## src/rtl/sram_a_streamer.sv

```systemverilog
// Purpose: walks a rows x cols tile of the matrix-A SRAM and streams its bytes out row-major; optional stall counter under A_STREAM_STALL_CNT_EN.
// Latency: start accepted at edge 0 -> sram_ce in cycle 1 -> out_valid in cycle 3; 1 beat/cycle sustained.
// Backpressure: valid/ready output with a 4-entry FIFO; reads are issued only while FIFO occupancy + reads in flight < 4.
module sram_a_streamer #(
    parameter int ADDR_W = 10,
    parameter int DATA_W = 8,
    parameter int DIM_W  = 6
) (
    input  logic              clk,
    input  logic              rst_n,
    input  logic              start,
    input  logic              abort,
    input  logic [ADDR_W-1:0] base_addr,
    input  logic [DIM_W-1:0]  rows,
    input  logic [DIM_W-1:0]  cols,
    input  logic [DIM_W-1:0]  stride,
    output logic              sram_ce,
    output logic              sram_we,
    output logic [ADDR_W-1:0] sram_addr,
    output logic [DATA_W-1:0] sram_din,
    input  logic [DATA_W-1:0] sram_dout,
    output logic              out_valid,
    input  logic              out_ready,
    output logic [DATA_W-1:0] out_data,
    output logic              out_last_col,
    output logic              out_last,
    output logic              busy,
    output logic              done,
    output logic [15:0]       stall_cnt
);

    typedef enum logic [1:0] {S_IDLE, S_RUN, S_DRAIN, S_DONE} state_t;

    typedef struct packed {
        logic [DATA_W-1:0] dat;
        logic              lc;
        logic              last;
    } beat_t;

    localparam logic [DIM_W-1:0]  ONE_D = DIM_W'(1);
    localparam logic [ADDR_W-1:0] ONE_A = ADDR_W'(1);

    state_t              state;
    logic [DIM_W-1:0]    c_q, r_q, rows_q, cols_q, stride_q;
    logic [ADDR_W-1:0]   addr_q, rowb_q;
    logic                ce_lc, ce_last;
    logic                rd_vld, rd_lc, rd_last;
    beat_t               fifo_mem [4];
    logic [1:0]          wr_ptr, rd_ptr;
    logic [2:0]          fifo_cnt;
    beat_t               head;

    logic                abort_act, start_acc, job_ok, pop, credit_ok, issue;
    logic                lc_cur, last_cur;
    logic [DIM_W-1:0]    c_cur, r_cur, rows_cur, cols_cur, stride_cur;
    logic [ADDR_W-1:0]   addr_cur, rowb_cur, next_rowb;
    logic [3:0]          outstanding;

    assign sram_we      = 1'b0;
    assign sram_din     = '0;
    assign head         = fifo_mem[rd_ptr];
    assign out_valid    = (fifo_cnt != 3'd0);
    assign out_data     = head.dat;
    assign out_last_col = head.lc;
    assign out_last     = head.last;

    // Issue decision: in IDLE the walk position comes straight from the start inputs so the first read goes out on the start edge.
    always_comb begin
        abort_act   = abort && (state != S_IDLE);
        start_acc   = start && !abort && (state == S_IDLE);
        job_ok      = (rows != '0) && (cols != '0);
        pop         = out_valid && out_ready;
        c_cur       = c_q;
        r_cur       = r_q;
        rows_cur    = rows_q;
        cols_cur    = cols_q;
        stride_cur  = stride_q;
        addr_cur    = addr_q;
        rowb_cur    = rowb_q;
        if (state == S_IDLE) begin
            c_cur      = '0;
            r_cur      = '0;
            rows_cur   = rows;
            cols_cur   = cols;
            stride_cur = stride;
            addr_cur   = base_addr;
            rowb_cur   = base_addr;
        end
        lc_cur      = (c_cur == cols_cur - ONE_D);
        last_cur    = lc_cur && (r_cur == rows_cur - ONE_D);
        next_rowb   = rowb_cur + {{(ADDR_W-DIM_W){1'b0}}, stride_cur};
        outstanding = {1'b0, fifo_cnt} + {3'b000, sram_ce} + {3'b000, rd_vld} - {3'b000, pop};
        credit_ok   = (outstanding < 4'd4);
        issue       = (start_acc && job_ok) || ((state == S_RUN) && !abort && credit_ok);
    end

    // Job FSM, tile walk counters and registered SRAM request.
    always_ff @(posedge clk or negedge rst_n) begin
        if (!rst_n) begin
            state     <= S_IDLE;
            busy      <= 1'b0;
            done      <= 1'b0;
            sram_ce   <= 1'b0;
            sram_addr <= '0;
            ce_lc     <= 1'b0;
            ce_last   <= 1'b0;
            c_q       <= '0;
            r_q       <= '0;
            rows_q    <= '0;
            cols_q    <= '0;
            stride_q  <= '0;
            addr_q    <= '0;
            rowb_q    <= '0;
        end else begin
            done    <= 1'b0;
            sram_ce <= issue;
            if (issue) begin
                sram_addr <= addr_cur;
                ce_lc     <= lc_cur;
                ce_last   <= last_cur;
                if (lc_cur) begin
                    c_q    <= '0;
                    r_q    <= r_cur + ONE_D;
                    rowb_q <= next_rowb;
                    addr_q <= next_rowb;
                end else begin
                    c_q    <= c_cur + ONE_D;
                    r_q    <= r_cur;
                    rowb_q <= rowb_cur;
                    addr_q <= addr_cur + ONE_A;
                end
            end
            if (start_acc) begin
                rows_q   <= rows;
                cols_q   <= cols;
                stride_q <= stride;
            end
            case (state)
                S_IDLE: begin
                    if (start_acc) begin
                        busy <= 1'b1;
                        if (!job_ok) begin
                            state <= S_DONE;
                            done  <= 1'b1;
                        end else if (last_cur) begin
                            state <= S_DRAIN;
                        end else begin
                            state <= S_RUN;
                        end
                    end
                end
                S_RUN: begin
                    if (abort) begin
                        state <= S_DONE;
                        done  <= 1'b1;
                    end else if (issue && last_cur) begin
                        state <= S_DRAIN;
                    end
                end
                S_DRAIN: begin
                    if (abort || (pop && head.last)) begin
                        state <= S_DONE;
                        done  <= 1'b1;
                    end
                end
                default: begin
                    state <= S_IDLE;
                    busy  <= 1'b0;
                end
            endcase
        end
    end

    // Read-data capture one cycle after sram_ce, then into the output FIFO; abort discards both.
    always_ff @(posedge clk or negedge rst_n) begin
        if (!rst_n) begin
            rd_vld   <= 1'b0;
            rd_lc    <= 1'b0;
            rd_last  <= 1'b0;
            wr_ptr   <= '0;
            rd_ptr   <= '0;
            fifo_cnt <= '0;
            for (int i = 0; i < 4; i++) fifo_mem[i] <= '0;
        end else begin
            rd_vld  <= sram_ce && !abort_act;
            rd_lc   <= ce_lc;
            rd_last <= ce_last;
            if (abort_act) begin
                wr_ptr   <= '0;
                rd_ptr   <= '0;
                fifo_cnt <= '0;
            end else begin
                if (rd_vld) begin
                    fifo_mem[wr_ptr] <= '{dat: sram_dout, lc: rd_lc, last: rd_last};
                    wr_ptr           <= wr_ptr + 2'd1;
                end
                if (pop) rd_ptr <= rd_ptr + 2'd1;
                fifo_cnt <= fifo_cnt + {2'b00, rd_vld} - {2'b00, pop};
            end
        end
    end

`ifdef A_STREAM_STALL_CNT_EN
    logic [15:0] stall_q;

    // Saturating count of cycles the consumer held off a valid beat; restarts with each accepted job.
    always_ff @(posedge clk or negedge rst_n) begin
        if (!rst_n) begin
            stall_q <= '0;
        end else if (start_acc) begin
            stall_q <= '0;
        end else if (out_valid && !out_ready && (stall_q != 16'hFFFF)) begin
            stall_q <= stall_q + 16'd1;
        end
    end

    assign stall_cnt = stall_q;
`else
    assign stall_cnt = 16'h0000;
`endif

endmodule
```

## config.mk

```make
export PLATFORM = ihp-sg13g2
export DESIGN_NAME = sram_a_streamer
export DESIGN_NICKNAME = d
export VERILOG_FILES = /design/src/rtl/sram_a_streamer.sv
export SDC_FILE = /design/constraint.sdc
export NUM_CORES = 1
export LEC_CHECK = 0
export BUFFER_PORTS_ARGS = -buffer_cell sg13g2_buf_2
export CAP_MARGIN = 10
export CELL_PAD_IN_SITES_DETAIL_PLACEMENT = 0
export CELL_PAD_IN_SITES_GLOBAL_PLACEMENT = 1
export CORE_ASPECT_RATIO = 0.7
export CORE_MARGIN = 20
export CORE_UTILIZATION = 27
export DETAILED_ROUTE_END_ITERATION = 8
export GPL_TIMING_DRIVEN = 0
export PLACE_DENSITY = 0.52
export SLEW_MARGIN = 5
export SYNTH_ARGS = -nofsm -noshare
export SYNTH_HDL_FRONTEND = slang
export SYNTH_SLANG_ARGS = --single-unit
export TNS_END_PERCENT = 30
```

## constraint.sdc

```tcl
create_clock -name clk -period 2.65 [get_ports clk]
set_clock_uncertainty 0.1 [all_clocks]
set_input_delay 0 -clock clk [delete_from_list [all_inputs] [get_ports clk]]
set_output_delay 0 -clock clk [all_outputs]
set_load 0.05 [all_outputs]
```

==> impl_metrics.toml <==
[cts]
cts.clk_slew.worst_paths_ps = 30
cts_made_buffers = 49
cts_sinks = 117
clock_latency_ps = 360
clockBufferDepth = 3
clockRootBuffer = "buf_8"
cts_tree = "built"
htreeDepth = 5

[sta]
setup_viol = 0
hold_violations = 0
slew_headroom_pct = 82.6
drv_fanout = 1
setup_tns_ps = 0
rsz0062_at_grt = "false"
fin_crit_sh_pct = 91.6
timing.fmax_mhz = 412
min_period_ps = 2430
slew_violations = 0
worst_pin_slew_ps = 436
setup_ws_ps = 221

[critical_path]
worstSetupPathType = "reg -> reg"
required_ps = 2770
start_kind = "register"
critPathMaxFanout = 8
crit_path_end_kind = "register"
worstPathArrival_ps = 2550

[layout]
layoutNonFillerInstCount = 955
layout_commonest_cell = "dfrbpq_1"
utilization_pct = 34.6
nets = 987
drive_above_1_share_pct = 14.5
syn2layout_area_growth_pct = 26.1
multi_input_area_um2 = 6030
final-seq-area_um2 = 5730
final_cell_mix = "117 x dfrbpq_1, 96 x buf_1, 82 x mux2_1"
fin_area_um2 = 15800
antennaDiodeCount = 0
n_fill_cell = 2913

[route]
drt-total-wl_mm = 31.2
first_iter_violations = 143
drc_errors = 0
drtAntennaViolNets = 0
viasPerCell = 6.00
wire_per_inst_um = 32.6
vias = 5730
drt_pass1_iterations = 6

[die]
io_pins = 90
start_util_pct = 27.5
num_rows = 47
core-area_um2 = 45700
taps = 0
die_w_um = 298
die_h_um = 220
fp.dieArea_um2 = 65600

[logic_synthesis]
synthCells = 726
ys_types = 38
synth_area_leaders = "dfrbpq_1 46%, mux2_1 12%, o21ai_1 4.6%"
yosys_warnings = 1
synth-seq-cells = 117
ys_seq_area_share_pct = 45.7
syn_avg_cell_area_um2 = 17.3
synth_top_area_share_pct = 45.7
yosys.area.top_type = "dfrbpq_1"
syn-cell-area_um2 = 12600

[placement]
dp_hpwl_mm = 23.7
postPlaceCellArea_um2 = 13600
post-place-cells = 855
portBuffers = 59
place_ws_ps = -56.9
place_congestion = 0.502

[job]
maxCapViolCount = 0

[run_status]
violations = "fanout limit"
status = "complete, but fails checks"

[power]
vdd_drop_max_uv = 5470
p_leak_nw = 1980
p_per_area_nw_per_um2 = 611

[global_routing]
grt_usage_pct = 6.29
antenna_found_initial = 0
grt_pass1_vias = 6391
grt_start_max_net_pins = 17
grt_overflow_total = 0
grt_pass1_wl_mm = 46.2

[min_path]
hold_path.class = "reg -> reg"
cells in the mapped netlist:
master / n
dfrbpq_1: 117
mux2_1: 82
o21ai_1: 64
nor2_1: 59
buf_1: 57
nand2_1: 54
a21oi_1: 39
xnor2_1: 24
inv_1: 21
a21o_1: 19
and2_1: 19
nand2b_1: 17
xor2_1: 17
nand3_1: 16
nor2b_1: 15
a221oi_1: 12
a22oi_1: 11
mux4_1: 10
buf_2: 9
or2_1: 9
nor3_1: 8
nand4_1: 7
and4_1: 6
nand3b_1: 6
nor4_1: 6
and3_1: 4
or3_1: 3
buf_16: 2
buf_4: 2
buf_8: 2
nor4_2: 2
inv_2: 1
mux2_2: 1
nor2_2: 1
nor2b_2: 1
nor3_2: 1
or4_1: 1
tielo: 1
final cells by class:
cell class,instances,share of cell area (%)
clock inverter,11,0.378
tie,25,1.15
sequential,117,36.2
multi-input combinational,514,38.1
timing repair buffer,145,9.70
buffer,72,4.18
inverter,22,0.768
clock buffer,49,9.50
per-layer routing:
layer	wire [um]	part of all wire (%)	track usage, %	vias to the layer above
Metal3	16200	52	12.1	34
Metal1	-	-	-	3037
Metal5	0	0	0	-
Metal2	14800	47	13.1	2659
Metal4	155	0.50	0	0
flip-flops by register name, indices dropped and copies added (netlist names), 2 cells and up:
signal,flops
addr_q,10
r_q,6
rd_ptr,2
fifo_cnt,3
state,2
cols_q,6
sram_addr,10
wr_ptr,2
rows_q,6
rowb_q,10
c_q,6
stride_q,6
fifo_mem,40
metrics by stage:
step                      total power [mW]  hold WS, ps
after floorplan                       6.13        -2.99
after global placement                7.04         96.3
after detailed placement              7.11          101
after CTS                             9.73         87.2
after global routing                  10.2         89.5
final                                 9.67          105
power by group:
part           internal (mW)  switching [mW]
Combinational           1.52            1.91
Sequential              3.38           0.315
Clock                   1.80           0.742
repair_timing:
action | 4_1_cts | 5_1_grt
hold endpoints to repair | 86 | 0
endpoints found under the setup margin | 20 | 46
resized for setup | 4 | 4
hold buffers | 40 | 0
setup buffers | 0 | 0
worst paths after layout:
path	from	endpoint	slack (ps)	depth (start not counted)
setup / recovery	state[0]$_DFFE_PN0P_	addr_q[7]$_DFFE_PN0P_	220	12
hold / removal	ce_lc$_DFFE_PN0P_	rd_lc$_DFF_PN0_	110	0
setup reg to reg	state[0]$_DFFE_PN0P_	addr_q[7]$_DFFE_PN0P_	220	12
hold reg to reg	ce_lc$_DFFE_PN0P_	rd_lc$_DFF_PN0_	110	0
max in group asynchronous	rst_n	fifo_mem[24]$_DFFE_PN0P_	1370	6
min in group asynchronous	rst_n	rows_q[3]$_DFFE_PN0P_	290	3
critical path: stages (launching register included):
cell	delay (ps)
dfrbpq_1	200
buf_16	90
nor2_2	200
buf_2	160
buf_2	160
and4_1	250
a21o_1	120
buf_2	120
buf_2	170
buf_2	140
buf_1	220
nand2_2	200
o21ai_1	160
logic make-up after synthesis:
group	after synthesis	share of synthesized area, %
other cells	1	0.0578
xor+xnor	41	4.74
simple gates	235	16.5
mux	93	15.1
compound gates	145	11.7
flops	117	45.7
buf+inv	94	6.25
Power figures use the tool's default switching activity.
